Note: the PDK is modified. The flow below ran on ASAP7 with modified .lib files, in which the cells' delays, pin capacitances and power were randomly rescaled. The results are therefore not those of the original ASAP7. The other PDK files (.lef, .gds, wire RC) are unchanged.

[config.mk]
export PLATFORM = asap7
export DESIGN_NAME = acq_sequencer
export DESIGN_NICKNAME = d
export VERILOG_FILES = /design/src/rtl/acq_sequencer_pkg.sv /design/src/rtl/acq_emit_scanner.sv /design/src/rtl/acq_sequencer.sv
export SDC_FILE = /design/constraint.sdc
export NUM_CORES = 1
export LEC_CHECK = 0
export ABC_AREA = 0
export BC_NLDM_LIB_FILES = /design/modified/asap7sc7p5t_AO_RVT_FF_nldm_211120.lib /design/modified/asap7sc7p5t_INVBUF_RVT_FF_nldm_220122.lib /design/modified/asap7sc7p5t_OA_RVT_FF_nldm_211120.lib /design/modified/asap7sc7p5t_SIMPLE_RVT_FF_nldm_211120.lib /design/modified/asap7sc7p5t_SEQ_RVT_FF_nldm_220123.lib
export BUFFER_PORTS_ARGS = -buffer_cell BUFx2_ASAP7_75t_R
export CAP_MARGIN = 30
export CORE_UTILIZATION = 35
export CORNER = BC
export CTS_CLUSTER_SIZE = 8
export DETAILED_ROUTE_END_ITERATION = 10
export SYNTH_ARGS = -nofsm -noshare
export SYNTH_HDL_FRONTEND = slang
export SYNTH_HIERARCHICAL = 1
export SYNTH_MINIMUM_KEEP_SIZE = 0
export SYNTH_SLANG_ARGS = --single-unit
[constraint.sdc]
# times in ps, capacitances in fF
create_clock -name clk -period 760 [get_ports clk]
set_input_delay 38 -clock clk [delete_from_list [all_inputs] [get_ports clk]]
set_output_delay 38 -clock clk [all_outputs]
set_load 2 [all_outputs]
[src/rtl/acq_sequencer_pkg.sv]
// Shared types and constants for the acquisition sequencer.
package acq_sequencer_pkg;

  localparam int unsigned SAMPLE_WORD_W = 16;
  localparam int unsigned BLOCK_LEN     = 16;
  localparam int unsigned BIT_CNT_W     = $clog2(BLOCK_LEN);
  localparam int unsigned DIV_W         = 8;

  typedef enum logic [1:0] {
    IDLE  = 2'd0,
    RUN   = 2'd1,
    DRAIN = 2'd2,
    OVF   = 2'd3
  } acq_state_e;

endpackage

[src/rtl/acq_emit_scanner.sv]
// Emit buffer for one completed block plus lowest-pending-channel search.
module acq_emit_scanner
  import acq_sequencer_pkg::*;
#(
  parameter int unsigned CHANNELS = 16
) (
  input  logic                                    clk,
  input  logic                                    rst_n,
  input  logic                                    clear,
  input  logic                                    load,
  input  logic [CHANNELS-1:0]                     load_mask,
  input  logic [CHANNELS-1:0][SAMPLE_WORD_W-1:0]  load_data,
  input  logic                                    advance,
  output logic                                    pending_c,
  output logic [SAMPLE_WORD_W-1:0]                word_c
);

  localparam int unsigned CH_W = (CHANNELS > 1) ? $clog2(CHANNELS) : 1;

  logic [CHANNELS-1:0][SAMPLE_WORD_W-1:0] words;
  logic [CHANNELS-1:0]                    pend;
  logic [CH_W-1:0]                        sel;

  // Descending scan so the lowest pending channel wins.
  always_comb begin
    sel = '0;
    for (int i = int'(CHANNELS) - 1; i >= 0; i--) begin
      if (pend[i]) sel = CH_W'(i);
    end
  end

  assign pending_c = |pend;
  assign word_c    = words[sel];

  // A new block load overrides the pop of the last word of the previous block.
  always_ff @(posedge clk or negedge rst_n) begin
    if (!rst_n) begin
      words <= '0;
      pend  <= '0;
    end else if (clear) begin
      words <= '0;
      pend  <= '0;
    end else if (load) begin
      words <= load_data;
      pend  <= load_mask;
    end else if (advance) begin
      pend[sel] <= 1'b0;
    end
  end

endmodule

[src/rtl/acq_sequencer.sv]
// Multi-channel logic-analyser sequencer: samples probes on a divided tick,
// packs 16 samples per channel and streams enabled channels to a FIFO.
module acq_sequencer
  import acq_sequencer_pkg::*;
#(
  parameter int unsigned CHANNELS = 16
) (
  input  logic                     clk,
  input  logic                     rst_n,
  input  logic                     acq_enable,
  input  logic [DIV_W-1:0]         clock_divisor,
  input  logic [CHANNELS-1:0]      channel_enable,
  input  logic [CHANNELS-1:0]      probe,
  input  logic                     fifo_full,
  output logic [SAMPLE_WORD_W-1:0] sample_data,
  output logic                     sample_data_avail,
  output logic                     overflow,
  output logic                     running
);

  acq_state_e                              state;
  logic [DIV_W-1:0]                        div_q;
  logic [DIV_W-1:0]                        div_cnt;
  logic [CHANNELS-1:0]                     en_q;
  logic [BIT_CNT_W-1:0]                    bit_cnt;
  logic [CHANNELS-1:0][SAMPLE_WORD_W-1:0]  cap;
  logic [CHANNELS-1:0][SAMPLE_WORD_W-1:0]  blk_c;

  logic                     start_c;
  logic                     tick_c;
  logic                     block_done_c;
  logic                     due_c;
  logic                     advance_c;
  logic                     ovf_c;
  logic                     pending_c;
  logic [SAMPLE_WORD_W-1:0] word_c;

  assign start_c      = (state == IDLE) && acq_enable && (|channel_enable);
  assign tick_c       = (state == RUN) && (div_cnt == '0);
  assign block_done_c = tick_c && (bit_cnt == BIT_CNT_W'(BLOCK_LEN - 1));
  assign due_c        = ((state == RUN) || (state == DRAIN)) && pending_c;
  assign advance_c    = due_c && !fifo_full;
  assign ovf_c        = due_c && fifo_full;

  // Completed block: the sample arriving on the final tick lands in the MSB.
  always_comb begin
    for (int c = 0; c < int'(CHANNELS); c++) begin
      blk_c[c] = {probe[c], cap[c][BLOCK_LEN-2:0]};
    end
  end

  acq_emit_scanner #(
    .CHANNELS (CHANNELS)
  ) u_scanner (
    .clk       (clk),
    .rst_n     (rst_n),
    .clear     (start_c),
    .load      (block_done_c),
    .load_mask (en_q),
    .load_data (blk_c),
    .advance   (advance_c),
    .pending_c (pending_c),
    .word_c    (word_c)
  );

  always_ff @(posedge clk or negedge rst_n) begin
    if (!rst_n) begin
      state             <= IDLE;
      div_q             <= '0;
      div_cnt           <= '0;
      en_q              <= '0;
      bit_cnt           <= '0;
      cap               <= '0;
      sample_data       <= '0;
      sample_data_avail <= 1'b0;
      overflow          <= 1'b0;
      running           <= 1'b0;
    end else begin
      sample_data_avail <= 1'b0;
      if (advance_c) begin
        sample_data       <= word_c;
        sample_data_avail <= 1'b1;
      end

      if (tick_c) begin
        for (int c = 0; c < int'(CHANNELS); c++) begin
          cap[c][bit_cnt] <= probe[c];
        end
        bit_cnt <= bit_cnt + BIT_CNT_W'(1);
      end

      if (state == RUN) begin
        div_cnt <= (div_cnt == div_q) ? '0 : div_cnt + DIV_W'(1);
      end

      unique case (state)
        IDLE: begin
          if (start_c) begin
            state    <= RUN;
            running  <= 1'b1;
            div_q    <= clock_divisor;
            en_q     <= channel_enable;
            div_cnt  <= '0;
            bit_cnt  <= '0;
            cap      <= '0;
            overflow <= 1'b0;
          end
        end
        RUN: begin
          if (ovf_c) begin
            state    <= OVF;
            overflow <= 1'b1;
            running  <= 1'b0;
          end else if (!acq_enable) begin
            state <= DRAIN;
          end
        end
        DRAIN: begin
          if (ovf_c) begin
            state    <= OVF;
            overflow <= 1'b1;
            running  <= 1'b0;
          end else if (!pending_c) begin
            state   <= IDLE;
            running <= 1'b0;
          end
        end
        OVF: begin
          if (!acq_enable) state <= IDLE;
        end
        default: begin
          state   <= IDLE;
          running <= 1'b0;
        end
      endcase
    end
  end

endmodule

[asap7_excerpts/config.mk]
# Excerpt of asap7/config.mk
# A value set with ?= is a default, which the design's own settings replace.
export DONT_USE_CELLS          = *x1p*_ASAP7* *xp*_ASAP7*
export DONT_USE_CELLS          += SDF* ICG*
export IO_PLACER_H             ?= M4
export IO_PLACER_V             ?= M5
export MIN_ROUTING_LAYER       ?= M2
export MIN_CLK_ROUTING_LAYER   ?= M4
export MAX_ROUTING_LAYER       ?= M7
[asap7_excerpts/tech.lef]
# Excerpt of asap7/lef/asap7_tech_1x_201209.lef
LAYER M2
  TYPE ROUTING ;
  DIRECTION HORIZONTAL ;
  WIDTH 0.018 ;
  PITCH 0.045 0.036 ;
END M2
LAYER M3
  TYPE ROUTING ;
  DIRECTION VERTICAL ;
  PITCH 0.036 ;
  WIDTH 0.018 ;
END M3
LAYER M4
  TYPE ROUTING ;
  DIRECTION HORIZONTAL ;
  PITCH 0.048 ;
  WIDTH 0.024 ;
END M4
LAYER M5
  TYPE ROUTING ;
  DIRECTION VERTICAL ;
  PITCH 0.048 ;
  WIDTH 0.024 ;
END M5
LAYER M6
  TYPE ROUTING ;
  DIRECTION HORIZONTAL ;
  PITCH 0.064 ;
  WIDTH 0.032 ;
END M6
LAYER M7
  TYPE ROUTING ;
  DIRECTION VERTICAL ;
  PITCH 0.064 ;
  WIDTH 0.032 ;
  TYPE ROUTING ;
  DIRECTION VERTICAL ;
END M7
# Excerpt of asap7/lef/asap7sc7p5t_28_R_1x_220121a.lef
SITE asap7sc7p5t
  CLASS CORE ;
  SIZE 0.054 BY 0.270 ;
END asap7sc7p5t
[asap7_excerpts/setRC.tcl]
# Excerpt of asap7/setRC.tcl
# kohm/um and fF/um, for estimates until the routed wires are extracted.
set_layer_rc -layer M2 -resistance 4.62311E-02 -capacitance 1.84542E-01
set_layer_rc -layer M3 -resistance 3.63251E-02 -capacitance 1.53955E-01
set_layer_rc -layer M4 -resistance 2.03083E-02 -capacitance 1.89434E-01
set_layer_rc -layer M5 -resistance 1.93005E-02 -capacitance 1.71593E-01
set_layer_rc -layer M6 -resistance 1.18619E-02 -capacitance 1.76146E-01
set_layer_rc -layer M7 -resistance 1.25311E-02 -capacitance 1.47030E-01
set_wire_rc -signal -resistance 3.23151E-02 -capacitance 1.73323E-01
set_wire_rc -clock -resistance 5.13971E-02 -capacitance 1.44549E-01
[asap7_excerpts/modified/cells.lib]
/* modified .lib: these are not the original PDK's values */
/* An excerpt, not the whole library; the values are the modified ones that the flow read. It holds,
   for a selection of cell families, the type with the most instances after synthesis (run 1). It
   also covers part of the worst setup path after synthesis (run 1). Delay tables are given for some
   arcs of that path, cut to the rows and columns near its slews and loads. Where several tables fit
   an arc's edges, the slowest sets its delay; tables that set no delay on this path are left out.
   The other tables are samples, cut to their first index points. All files have the units and
   conditions of the first. Other cells, attributes and tables are omitted. */
/* /design/modified/asap7sc7p5t_AO_RVT_FF_nldm_211120.lib (modified) */
library (asap7sc7p5t_AO_RVT_FF_nldm_211120) {
  delay_model : table_lookup;
  capacitive_load_unit (1,ff);
  leakage_power_unit : "1pW";
  time_unit : "1ps";
  voltage_unit : "1V";
  nom_voltage : 0.77;
  lu_table_template (delay_template_7x7_x1) {
    variable_1 : input_net_transition;
    variable_2 : total_output_net_capacitance;
  }
  cell (AO21x1_ASAP7_75t_R) {
    area : 0.08748;
    leakage_power () {
      value : 61.5113;
    }
    pin (Y) {
      direction : output;
      function : "(A1 * A2) + (B)";
      timing () {
        related_pin : "B";
        timing_sense : positive_unate;
        timing_type : combinational;
        when : "(!A1 * A2)";
        cell_fall (delay_template_7x7_x1) {
          index_1 ("5, 10, 20");
          index_2 ("1.44, 2.88, 5.76");
          values ( \
            "21.9762, 26.8305, 35.6856", \
            "23.4053, 28.2452, 37.114", \
            "26.1065, 30.9756, 39.8486" \
          );
        }
      }
    }
    pin (A1) {
      direction : input;
      capacitance : 0.76261;
      rise_capacitance : 0.76261;
      fall_capacitance : 0.752264;
    }
    pin (A2) {
      direction : input;
      capacitance : 0.780033;
      rise_capacitance : 0.780033;
      fall_capacitance : 0.779821;
    }
    pin (B) {
      direction : input;
      capacitance : 0.780389;
      rise_capacitance : 0.770986;
      fall_capacitance : 0.780389;
    }
  }
}
/* /design/modified/asap7sc7p5t_INVBUF_RVT_FF_nldm_220122.lib (modified) */
library (asap7sc7p5t_INVBUF_RVT_FF_nldm_211120) {
  lu_table_template (delay_template_7x7_x1) {
    variable_1 : input_net_transition;
    variable_2 : total_output_net_capacitance;
  }
  cell (BUFx2_ASAP7_75t_R) {
    area : 0.0729;
    leakage_power () {
      value : 70.4527;
    }
    pin (Y) {
      direction : output;
      function : "A";
      timing () {
        related_pin : "A";
        timing_sense : positive_unate;
        timing_type : combinational;
        cell_fall (delay_template_7x7_x1) {
          index_1 ("20, 40, 80");
          index_2 ("1.44, 2.88, 5.76, 11.52");
          values ( \
            "24.3325, 27.3084, 32.3855, 41.6284", \
            "30.7036, 33.8528, 39.1031, 48.4674", \
            "39.5757, 42.971, 48.3658, 57.9894" \
          );
        }
      }
    }
    pin (A) {
      direction : input;
      capacitance : 0.767466;
      rise_capacitance : 0.767466;
      fall_capacitance : 0.767019;
    }
  }
  cell (INVx1_ASAP7_75t_R) {
    area : 0.04374;
    leakage_power () {
      value : 25.1145;
    }
    pin (Y) {
      direction : output;
      function : "!A";
      timing () {
        related_pin : "A";
        timing_sense : negative_unate;
        timing_type : combinational;
        cell_fall (delay_template_7x7_x1) {
          index_1 ("40, 80");
          index_2 ("2.88, 5.76, 11.52");
          values ( \
            "19.816, 28.8849, 43.3613", \
            "25.4623, 37.7645, 56.2171" \
          );
        }
      }
    }
    pin (A) {
      direction : input;
      capacitance : 0.957202;
      rise_capacitance : 0.957149;
      fall_capacitance : 0.957202;
    }
  }
}
/* /design/modified/asap7sc7p5t_OA_RVT_FF_nldm_211120.lib (modified) */
library (asap7sc7p5t_OA_RVT_FF_nldm_211120) {
  lu_table_template (delay_template_7x7_x1) {
    variable_1 : input_net_transition;
    variable_2 : total_output_net_capacitance;
  }
  power_lut_template (power_template_7x7_x1) {
    variable_1 : input_transition_time;
    variable_2 : total_output_net_capacitance;
  }
  cell (OA211x2_ASAP7_75t_R) {
    area : 0.11664;
    leakage_power () {
      value : 54.935;
    }
    pin (Y) {
      direction : output;
      function : "(A1 * B * C) + (A2 * B * C)";
      timing () {
        related_pin : "C";
        timing_sense : positive_unate;
        timing_type : combinational;
        when : "(A1 * A2 * B)";
        cell_fall (delay_template_7x7_x1) {
          index_1 ("20, 40");
          index_2 ("1.44, 2.88");
          values ( \
            "38.9806, 42.5462", \
            "47.6361, 51.2041" \
          );
        }
      }
      internal_power () {
        related_pin : "C";
        when : "(!A1 * A2 * B)";
        rise_power (power_template_7x7_x1) {
          index_1 ("5, 10, 20");
          index_2 ("1.44, 2.88, 5.76");
          values ( \
            "0.191078, 0.196073, 0.203762", \
            "0.189306, 0.194132, 0.201887", \
            "0.187107, 0.191184, 0.193562" \
          );
        }
      }
    }
    pin (A1) {
      direction : input;
      capacitance : 0.573636;
      rise_capacitance : 0.568837;
      fall_capacitance : 0.573636;
    }
    pin (A2) {
      direction : input;
      capacitance : 0.604644;
      rise_capacitance : 0.604271;
      fall_capacitance : 0.604644;
    }
    pin (B) {
      direction : input;
      capacitance : 0.463238;
      rise_capacitance : 0.463238;
      fall_capacitance : 0.456108;
    }
    pin (C) {
      direction : input;
      capacitance : 0.474097;
      rise_capacitance : 0.474097;
      fall_capacitance : 0.465491;
    }
  }
}
/* /design/modified/asap7sc7p5t_SIMPLE_RVT_FF_nldm_211120.lib (modified) */
library (asap7sc7p5t_SIMPLE_RVT_FF_nldm_250407) {
  lu_table_template (delay_template_7x7) {
    variable_1 : input_net_transition;
    variable_2 : total_output_net_capacitance;
  }
  power_lut_template (power_template_7x7) {
    variable_1 : input_transition_time;
    variable_2 : total_output_net_capacitance;
  }
  cell (AND3x1_ASAP7_75t_R) {
    area : 0.08748;
    cell_leakage_power : 34.1756;
    leakage_power () {
      value : 34.1756;
    }
    pin (Y) {
      direction : output;
      function : "(A * B * C)";
      timing () {
        related_pin : "A";
        timing_sense : positive_unate;
        timing_type : combinational;
        cell_rise (delay_template_7x7) {
          index_1 ("5, 10, 20");
          index_2 ("0.72, 1.44, 2.88");
          values ( \
            "13.6292, 15.8443, 19.6268", \
            "14.7158, 16.9186, 20.6951", \
            "16.8696, 19.0839, 22.8724" \
          );
        }
      }
    }
    pin (A) {
      direction : input;
      capacitance : 0.705588;
      rise_capacitance : 0.704616;
      fall_capacitance : 0.705588;
    }
    pin (B) {
      direction : input;
      capacitance : 0.661443;
      rise_capacitance : 0.661443;
      fall_capacitance : 0.649378;
    }
    pin (C) {
      direction : input;
      capacitance : 0.69705;
      rise_capacitance : 0.69705;
      fall_capacitance : 0.684156;
    }
  }
  cell (NAND2x1_ASAP7_75t_R) {
    area : 0.08748;
    cell_leakage_power : 32.13;
    leakage_power () {
      value : 32.13;
    }
    pin (Y) {
      direction : output;
      function : "(!A) + (!B)";
      timing () {
        related_pin : "A";
        timing_sense : negative_unate;
        timing_type : combinational;
        cell_rise (delay_template_7x7) {
          index_1 ("5, 10, 20");
          index_2 ("0.72, 1.44, 2.88");
          values ( \
            "6.5917, 8.29362, 11.6019", \
            "7.98488, 9.69697, 13.0278", \
            "10.4502, 12.4873, 15.9494" \
          );
        }
      }
      internal_power () {
        related_pin : "B";
        rise_power (power_template_7x7) {
          index_1 ("5, 10, 20");
          index_2 ("0.72, 1.44, 2.88");
          values ( \
            "0.214963, 0.235024, 0.25338", \
            "0.196059, 0.213464, 0.233709", \
            "0.189376, 0.199788, 0.213757" \
          );
        }
      }
    }
    pin (A) {
      direction : input;
      capacitance : 1.08977;
      rise_capacitance : 1.08977;
      fall_capacitance : 1.05576;
    }
    pin (B) {
      direction : input;
      capacitance : 1.09136;
      rise_capacitance : 1.08973;
      fall_capacitance : 1.09136;
    }
  }
  cell (NOR2x1_ASAP7_75t_R) {
    area : 0.08748;
    cell_leakage_power : 31.6523;
    leakage_power () {
      value : 31.6523;
    }
    pin (Y) {
      direction : output;
      function : "(!A * !B)";
      timing () {
        related_pin : "A";
        timing_sense : negative_unate;
        timing_type : combinational;
        cell_rise (delay_template_7x7) {
          index_1 ("5, 10");
          index_2 ("0.72, 1.44, 2.88");
          values ( \
            "7.75681, 9.91643, 14.1404", \
            "9.1501, 11.3786, 15.6237" \
          );
        }
      }
    }
    pin (A) {
      direction : input;
      capacitance : 1.10033;
      rise_capacitance : 1.06328;
      fall_capacitance : 1.10033;
    }
    pin (B) {
      direction : input;
      capacitance : 1.11523;
      rise_capacitance : 1.11523;
      fall_capacitance : 1.11325;
    }
  }
  cell (OR3x1_ASAP7_75t_R) {
    area : 0.08748;
    pin (Y) {
      direction : output;
      function : "(A) + (B) + (C)";
      timing () {
        related_pin : "C";
        timing_sense : positive_unate;
        timing_type : combinational;
        cell_fall (delay_template_7x7) {
          index_1 ("5, 10");
          index_2 ("1.44, 2.88");
          values ( \
            "16.7364, 19.9309", \
            "17.3989, 20.5926" \
          );
        }
      }
    }
    pin (A) {
      direction : input;
      capacitance : 0.875951;
      rise_capacitance : 0.875951;
      fall_capacitance : 0.874306;
    }
    pin (B) {
      direction : input;
      capacitance : 0.821671;
      rise_capacitance : 0.805956;
      fall_capacitance : 0.821671;
    }
    pin (C) {
      direction : input;
      capacitance : 0.865999;
      rise_capacitance : 0.848438;
      fall_capacitance : 0.865999;
    }
  }
  cell (OR4x1_ASAP7_75t_R) {
    area : 0.10206;
    cell_leakage_power : 29.3647;
    leakage_power () {
      value : 29.3647;
    }
    pin (Y) {
      direction : output;
      function : "(A) + (B) + (C) + (D)";
    }
    pin (A) {
      direction : input;
      capacitance : 0.880286;
      rise_capacitance : 0.880286;
      fall_capacitance : 0.878209;
    }
    pin (B) {
      direction : input;
      capacitance : 0.822284;
      rise_capacitance : 0.806873;
      fall_capacitance : 0.822284;
    }
    pin (C) {
      direction : input;
      capacitance : 0.820528;
      rise_capacitance : 0.803552;
      fall_capacitance : 0.820528;
    }
    pin (D) {
      direction : input;
      capacitance : 0.844794;
      rise_capacitance : 0.826338;
      fall_capacitance : 0.844794;
    }
  }
  cell (TIEHIx1_ASAP7_75t_R) {
    area : 0.04374;
    cell_leakage_power : 0.67458;
    leakage_power () {
      value : 0.67458;
    }
    pin (H) {
      direction : output;
      function : "1";
    }
  }
  cell (XOR2x2_ASAP7_75t_R) {
    area : 0.16038;
    cell_leakage_power : 80.4372;
    leakage_power () {
      value : 80.4372;
    }
    pin (Y) {
      direction : output;
      function : "(A * !B) + (!A * B)";
      timing () {
        related_pin : "A";
        timing_sense : non_unate;
        timing_type : combinational;
        cell_rise (delay_template_7x7) {
          index_1 ("5, 10");
          index_2 ("1.44, 2.88");
          values ( \
            "22.7668, 25.3148", \
            "24.2129, 26.765" \
          );
        }
      }
    }
    pin (A) {
      direction : input;
      capacitance : 1.31449;
      rise_capacitance : 1.21271;
      fall_capacitance : 1.31449;
    }
    pin (B) {
      direction : input;
      capacitance : 1.4279;
      rise_capacitance : 1.4279;
      fall_capacitance : 1.41926;
    }
  }
}
/* /design/modified/asap7sc7p5t_SEQ_RVT_FF_nldm_220123.lib (modified) */
library (asap7sc7p5t_SEQ_RVT_FF_nldm_220123) {
  lu_table_template (delay_template_7x7) {
    variable_1 : input_net_transition;
    variable_2 : total_output_net_capacitance;
  }
  power_lut_template (passive_power_template_7x1) {
    variable_1 : input_transition_time;
  }
  cell (DFFASRHQNx1_ASAP7_75t_R) {
    area : 0.37908;
    leakage_power () {
      value : 110.589;
    }
    pin (QN) {
      direction : output;
      function : "IQN";
      timing () {
        related_pin : "CLK";
        timing_sense : non_unate;
        timing_type : rising_edge;
        cell_rise (delay_template_7x7) {
          index_1 ("5, 10, 20");
          index_2 ("0.72, 1.44, 2.88");
          values ( \
            "32.5106, 35.6187, 40.7488", \
            "33.8439, 36.9609, 42.0934", \
            "36.2268, 39.3441, 44.4762" \
          );
        }
      }
    }
    pin (CLK) {
      direction : input;
      capacitance : 0.754728;
      rise_capacitance : 0.754728;
      fall_capacitance : 0.754437;
      internal_power () {
        when : "(!D * !RESETN * !SETN * !QN)";
        rise_power (passive_power_template_7x1) {
          index_1 ("5, 10, 20");
          values ( \
            "0.364605, 0.359329, 0.354219" \
          );
        }
      }
    }
    pin (D) {
      direction : input;
      capacitance : 0.935144;
      rise_capacitance : 0.935144;
      fall_capacitance : 0.930767;
    }
    pin (RESETN) {
      direction : input;
      capacitance : 1.20436;
      rise_capacitance : 1.20436;
      fall_capacitance : 1.20045;
    }
    pin (SETN) {
      direction : input;
      capacitance : 1.74669;
      rise_capacitance : 1.74316;
      fall_capacitance : 1.74669;
    }
    ff (IQN,IQNN) {
      clear : "!SETN";
      clocked_on : "CLK";
      next_state : "!D";
      preset : "!RESETN";
    }
  }
}
The following results are with the modified .lib, not the original.
-- Cells and area after synthesis (run 1), for the excerpt's cell types
- cells by type (cell ; number ; area (µm²)):
    OA211x2 ; 632 ; 73.716
    DFFASRHQNx1 ; 569 ; 215.697
    INVx1 ; 440 ; 19.246
    NAND2x1 ; 410 ; 35.867
    AO21x1 ; 265 ; 23.182
    BUFx2 ; 213 ; 15.528
    NOR2x1 ; 24 ; 2.100
    OR4x1 ; 23 ; 2.347
    AND3x1 ; 23 ; 2.012
    OR3x1 ; 11 ; 0.962
    XOR2x2 ; 8 ; 1.283
    TIEHIx1 ; 2 ; 0.087
    other types (28) ; 282 ; 34.205
    all cells ; 2902 ; 426.232

-- Worst setup path after synthesis (run 1), arc by arc
OpenSTA, ideal clock, no wires.
- path kind: register to register
- clock arrival at the launching flip-flop: 0.0 ps
- arcs (cell ; timing arc ; edges ; input transition (ps) ; load (fF) ; cell delay (ps)):
    DFFASRHQNx1 ; CLK to QN ; rise to rise ; 0.0 ; 1.77 ; 35.5
    BUFx6f ; A to Y ; rise to rise ; 18.1 ; 9.29 ; 24.5
    INVx3 ; A to Y ; rise to fall ; 17.3 ; 1.79 ; 6.6
    OR3x1 ; C to Y ; fall to fall ; 7.6 ; 1.77 ; 17.8
    BUFx6f ; A to Y ; fall to fall ; 10.8 ; 6.76 ; 21.1
    AO21x1 ; B to Y ; fall to fall ; 12.3 ; 1.77 ; 25.1
    BUFx6f ; A to Y ; fall to fall ; 16.6 ; 12.44 ; 27.0
    INVx2 ; A to Y ; fall to rise ; 18.9 ; 8.12 ; 19.7
    BUFx3 ; A to Y ; rise to rise ; 28.9 ; 6.95 ; 31.0
    BUFx2 ; A to Y ; rise to rise ; 23.3 ; 13.52 ; 46.3
    INVx1 ; A to Y ; rise to fall ; 57.5 ; 3.07 ; 23.0
    BUFx2 ; A to Y ; fall to fall ; 28.9 ; 7.67 ; 38.5
    BUFx2 ; A to Y ; fall to fall ; 29.9 ; 4.65 ; 33.7
    OA211x2 ; C to Y ; fall to fall ; 20.4 ; 0.93 ; 37.9
- data arrival time: 387.6 ps
- data required time: 754.1 ps
- slack: 366.5 ps

The following results are with the modified .lib, not the original.
==> impl_metrics.ini, run 1 <==
[status]
status = complete, no violations

[sta]
fin_worst_skew_ps = 13.23
period_share = 0.8516
slew_headroom = 0.005310
setup_tns_ps = 0
min_period_ps = 647.2
rsz0062_at_grt = false
drv_slew = 0
hold_viol = 0
finalSetupViolations = 0
max_slew.worst_pin.slew_ps = 318.3
max_clock_freq_ghz = 1.545

[yosys]
yosysUniqueCellTypes = 40
syn_area_um2 = 426.2
yosysWarnings = 33
synth_flop_cell = DFFASRHQNx1
syn_avg_cell_area_um2 = 0.1469
synth_seq_cells = 569
yosysSeqAreaShare = 0.5061
async_flop_share = 1.000
postSynthCellCount = 2902

[clock_tree]
clk_pin_slew_worst_paths_ps = 13
cts_sinks = 569
htreeDepth = 3
cts_tree = done
cts_made_buffers = 81
root_buffer = BUFx8
clockBufferDepth = 3
insertion_delay_ps = 120

[placement]
hpwl_um = 5462
place_area_um2 = 448.7
place.gp.congestion = 0.5480
io_buffers = 62

[critical_path]
r2r_cells = 8
worstPathArrival_ps = 750
end_kind = flip-flop
worst_ep_required_time_ps = 863
critPathMaxFanout = 50
critPathLaunch = state[1]
crit_type = flip-flop to flip-flop
startpoint_type = flip-flop
reg2reg_slack_ps = 113
r2r-start = state[1]
r2r_end = u_scanner/words[31]
critPathCapture = u_scanner/words[31]

[min_path]
min_path_type = input pin to flip-flop

[detailed_routing]
route.detailed.wl_per_inst_um = 2.725
drt_iter0_drc = 1051
drt_drc_violations_left = 0
num_vias = 30313
drt-total-wl_um = 10470
viasPerCell = 7.892
first_pass_iters = 4
ant_nets = 0

[floorplanning]
initial_core_util = 0.3541
fp.dieArea_um2 = 1361
ioPinCount = 63
dieHeight_um = 36.90
die_w_um = 36.90
core_um2 = 1204
fp-row-count = 128

[power_and_ir_drop]
switching_power_mw = 1.558
p_int_mw = 2.559
leakagePower_nw = 153.5
power_density_nw_per_um2 = 8480
combinationalPowerShare = 0.320
clock_power_share = 0.448
sw_frac_of_total = 0.3784
seq_power_share = 0.232
ir_worst_vdd_uv = 4224

[flow_run]
drv_cap = 0

[layout]
synthToLayoutAreaGrowth_pct = 13.91
stdcell_area_um2 = 485.5
diodes = 0
fin_nets = 3557
drive_gt1_frac = 0.3216

[grt]
grt_pass1_wl_um = 15580
track_usage = 0.09102
grt_overflow_total = 0
grt_max_degree = 131
grt_pass1_vias = 26584
-- cell type report --
type / instances / area, um2
multi-input cells: 1618 / 169.1
tie cells: 569 / 24.89
flip-flops and latches: 569 / 215.7
repair buffers: 232 / 19.68
clock inverters: 6 / 1.968
well taps: 321 / 9.360
inverters: 442 / 19.44
clock buffers: 84 / 25.38
fillers: 5769 / 718.2
-- cell usage after synthesis, types with 12 or more instances --
cell type,instances,area share
OA211x2,632,0.17
DFFASRHQNx1,569,0.51
INVx1,440,0.045
NAND2x1,410,0.084
AO21x1,265,0.054
BUFx2,213,0.036
OA21x2,99,0.024
BUFx3,30,0.0062
AO211x2,24,0.013
NOR2x1,24,0.0049
AND3x1,23,0.0047
OR4x1,23,0.0055
AND2x2,21,0.0043
BUFx4f,16,0.0044
AND4x1,14,0.0034
AOI21x1,12,0.0033
-- power by group through the flow --
stage               sequential, mW  combinational (mW)  clock (mW)
floorplan                    0.960                1.11           0
global placement             0.975                1.22           0
detailed placement           0.976                1.23           0
CTS                          0.957                1.30        1.85
global route                 0.961                1.37        1.90
finish                       0.957                1.32        1.84
-- critical path: stages, from the launching register on --
cell and delay (ps):
DFFASRHQNx1 60, INVx1 38, OR3x1 70, AO21x2 90, INVx2 93, INVx3 62, BUFx24 65, BUFx3 51
OA211x2 59
-- cells by family after synthesis --
logic type,count (synthesis),synth area share
buf+inv,713,0.09708
flops,569,0.5061
compound gates,1055,0.2758
other cells,2,0.0002052
xor+xnor,14,0.005268
simple gates,549,0.1156
-- cell usage in the layout (no fill, tap or decap), types with 8 or more instances in the layout --
master,count
OA211x2,632
DFFASRHQNx1,569
TIEHIx1,569
INVx1,438
NAND2x1,410
AO21x1,264
BUFx2,183
OA21x2,99
BUFx16f,74
BUFx3,27
NOR2x1,24
AO211x2,24
OR4x1,23
AND3x1,23
AND2x2,21
BUFx6f,18
AND4x1,13
AOI21x1,12
OR3x1,11
BUFx8,11
OR2x2,9
XOR2x2,8
-- metal layers --
layer | global-route usage | vias to the layer above | share of wire | wire length (um)
M7 | 0 | - | 0 | 0
M4 | 0.01590 | 190 | 0.090 | 945
M5 | 0.01617 | 0 | 0.020 | 214
M2 | 0.2136 | 17744 | 0.37 | 3842
M6 | 0 | 0 | 0 | 0
M3 | 0.1966 | 1854 | 0.52 | 5462
M1 | - | 10525 | - | -
-- flip-flops by register name, indices dropped and copies added (netlist names), 4 cells and up --
signal,cells
bit_cnt,4
blk_c,240
div_cnt,8
div_q,8
en_q,16
sample_data,16
u_scanner/pend,16
u_scanner/words,256
-- how the worst min path moves through the flow --
stage                     from          to  cells after the start
floorplan                rst_n  bit_cnt[0]                      0
global placement       running     running                      1
detailed placement     running     running                      1
CTS                 acq_enable    state[0]                      5
global route          probe[6]  blk_c[109]                      2
finish                probe[6]  blk_c[109]                      2
-- stage by stage --
step	utilization	worst slack [ps]	hold WS (ps)	power, mW	cells
3_3_place_gp	0.3723	132.1	41.45	2.199	3626
6_report	0.4034	112.8	7.150	4.117	3841
3_5_place_dp	0.3728	123.1	42.25	2.209	3628
4_1_cts	0.4030	117.8	0.3717	4.104	3840
5_1_grt	0.4034	86.72	2.517	4.226	3841
2_1_floorplan	-	366.5	23.13	2.072	3469
-- repair_timing --
action / 4_1_cts / 5_1_grt
endpoints found under the setup margin: 0 / 0
hold endpoints to repair: 247 / 0
hold buffers: 122 / 0
setup buffers: 0 / 0
(Power assumes the default switching activity.)
==> run 2: changes to the inputs <==
--- a/config.mk
+++ b/config.mk
@@ -9,7 +9,7 @@
 export BC_NLDM_LIB_FILES = /design/modified/asap7sc7p5t_AO_RVT_FF_nldm_211120.lib /design/modified/asap7sc7p5t_INVBUF_RVT_FF_nldm_220122.lib /design/modified/asap7sc7p5t_OA_RVT_FF_nldm_211120.lib /design/modified/asap7sc7p5t_SIMPLE_RVT_FF_nldm_211120.lib /design/modified/asap7sc7p5t_SEQ_RVT_FF_nldm_220123.lib
 export BUFFER_PORTS_ARGS = -buffer_cell BUFx2_ASAP7_75t_R
 export CAP_MARGIN = 30
-export CORE_UTILIZATION = 35
+export CORE_UTILIZATION = 34
 export CORNER = BC
 export CTS_CLUSTER_SIZE = 8
 export DETAILED_ROUTE_END_ITERATION = 10
==> constraint.sdc (replaced) <==
# times in ps, capacitances in fF
create_clock -name clk -period 590 [get_ports clk]
set_input_delay 29.5 -clock clk [delete_from_list [all_inputs] [get_ports clk]]
set_output_delay 29.5 -clock clk [all_outputs]
set_load 2 [all_outputs]
The following results are with the modified .lib, not the original.
==> run 2 against run 1 <==
Compared with the run above:
- power grew 29%
- clock power is 29% higher
- wire length up 0.44%
- maximum frequency up 44%
- first-iteration DRC count is 18% lower
- critical endpoint is now u_scanner/words[1]
==> impl_metrics.ini, run 2 (synthesized netlist as in run 1, its figures left out) <==
[detailed_routing]
ant_nets = 0
drt_drc_violations_left = 0
num_vias = 30600
wl_m3_um = 5366
dr_wl_m4_um = 933
drt-total-wl_um = 10510
first_pass_iters = 4
highest_layer = M5
drt_iter0_drc = 866
wl_m2_um = 3993
viasPerCell = 7.893
route.detailed.wl_per_inst_um = 2.711

[layout]
diodes = 0
fin_nets = 3588
largest_reg_flops = 256
fillers = 5899
top_register = u_scanner/words
synthToLayoutAreaGrowth_pct = 14.65
final_cell_mix = OA211x2, DFFASRHQNx1, TIEHIx1
drive_gt1_frac = 0.3275
instances_no_fill = 3877
final_common_cell = OA211x2

[placement]
dp_slack_ps = 188.1
dp_cells = 3643
place.gp.congestion = 0.5559
io_buffers = 62
hpwl_um = 5604

[critical_path]
end_kind = flip-flop
path_cells = INVx3 -> AND4x2 -> AND3x1 -> INVx3 -> BUFx24 -> BUFx3 -> OA211x2
worstPathArrival_ps = 552
startpoint_type = flip-flop
worst_ep_required_time_ps = 694
slowest_delay_ps = 76
path_delay_family = buffers and inverters
cpMostUsedCell = INVx3
critPathBufInv = 4
crit_slowest_cell = BUFx3
r2r-start = state[0]
critPathMaxFanout = 44
critPathLaunch = state[0]
crit_type = flip-flop to flip-flop

[clock_tree]
cts_setup_buffers = 0
cts_sinks = 569
cts_tree = done
clk_pin_slew_worst_paths_ps = 13
cts_made_buffers = 81
htreeDepth = 3
cts_resized = 0
insertion_delay_ps = 118
clockBufferDepth = 3
root_buffer = BUFx8

[floorplanning]
fp.dieArea_um2 = 1399
dieHeight_um = 37.41
initial_core_util = 0.3433
core_um2 = 1241
die_w_um = 37.41
ioPinCount = 63
fp-row-count = 130

[sta]
fin_worst_skew_ps = 12.36
rsz0062_at_grt = false
hold_ws_ps = 9.480
period_share = 0.7598
finalSetupViolations = 0
max_slew.worst_pin.slew_ps = 290.0
setup_tns_ps = 0
slew_headroom = 0.09371
min_period_ps = 448.3
max_clock_freq_ghz = 2.231
drv_slew = 0
worst_slack_ps = 141.7
hold_viol = 0

[min_path]
hold_start = probe[10]
min_path_type = input pin to flip-flop

[grt]
grt_pass1_wl_um = 15650
track_usage = 0.08883
grt_max_degree = 111
grt_overflow_total = 0
grt_pass1_vias = 26546

[power_and_ir_drop]
sw_frac_of_total = 0.3793
seq_power_share = 0.233
combinationalPowerShare = 0.319
ir_worst_vdd_uv = 4328
clock_power_share = 0.448
power.total_mw = 5.295
power_density_nw_per_um2 = 10830
p_int_mw = 3.286
leakagePower_nw = 155.8
switching_power_mw = 2.008

[status]
status = complete, no violations

[flow_run]
drv_cap = 0
==> run 2: power by group through the flow <==
stage	registers (mW)	clock network, mW	logic (mW)
6_report	1.23	2.37	1.69
5_1_grt	1.24	2.44	1.75
4_1_cts	1.23	2.38	1.68
3_5_place_dp	1.26	0	1.59
3_3_place_gp	1.26	0	1.57
2_1_floorplan	1.24	0	1.43
==> run 2: per-layer routing <==
metal  global-route usage  up-vias
M5                0.01514        0
M1                      -    10587
M7                      0        -
M4                0.01656      184
M6                      0        0
M3                 0.1884     1793
M2                 0.2121    18036
==> run 2: worst paths after layout <==
kind                                 endpoint  slack [ps]  cells after the start
min in group asynchronous          div_cnt[5]          11                      5
max in group asynchronous           blk_c[61]         343                      8
max                        u_scanner/words[1]         142                      7
max reg2reg                u_scanner/words[1]         142                      7
min                                blk_c[174]           9                      3
min reg2reg                           running          42                      1
==> run 2: final cells by class <==
class,instances,area [um2],area share
timing repair buffer,263,22.67,0.04640
clock inverter,6,1.968,0.004028
inverter,442,19.44,0.03977
clock buffer,84,25.38,0.05195
multi-input combinational,1618,169.1,0.3461
tap,326,9.506,0.01945
sequential,569,215.7,0.4414
tie,569,24.89,0.05093
==> run 2: through the flow <==
step | area [um2] | utilization
2_1_floorplan | 451.0 | -
3_3_place_gp | 449.4 | 0.3620
3_5_place_dp | 450.8 | 0.3631
4_1_cts | 488.7 | 0.3936
5_1_grt | 488.7 | 0.3936
6_report | 488.7 | 0.3936
==> run 2: worst min-delay path, delay by kind of cell <==
kind	cells	cell delay, ps
buffers and inverters	2	64
AOI/OAI and AO/OA	1	43
==> run 2: timing repair <==
item	CTS	global route
setup endpoints to repair	0	0
hold buffers	144	0
endpoints found under the hold margin	460	0
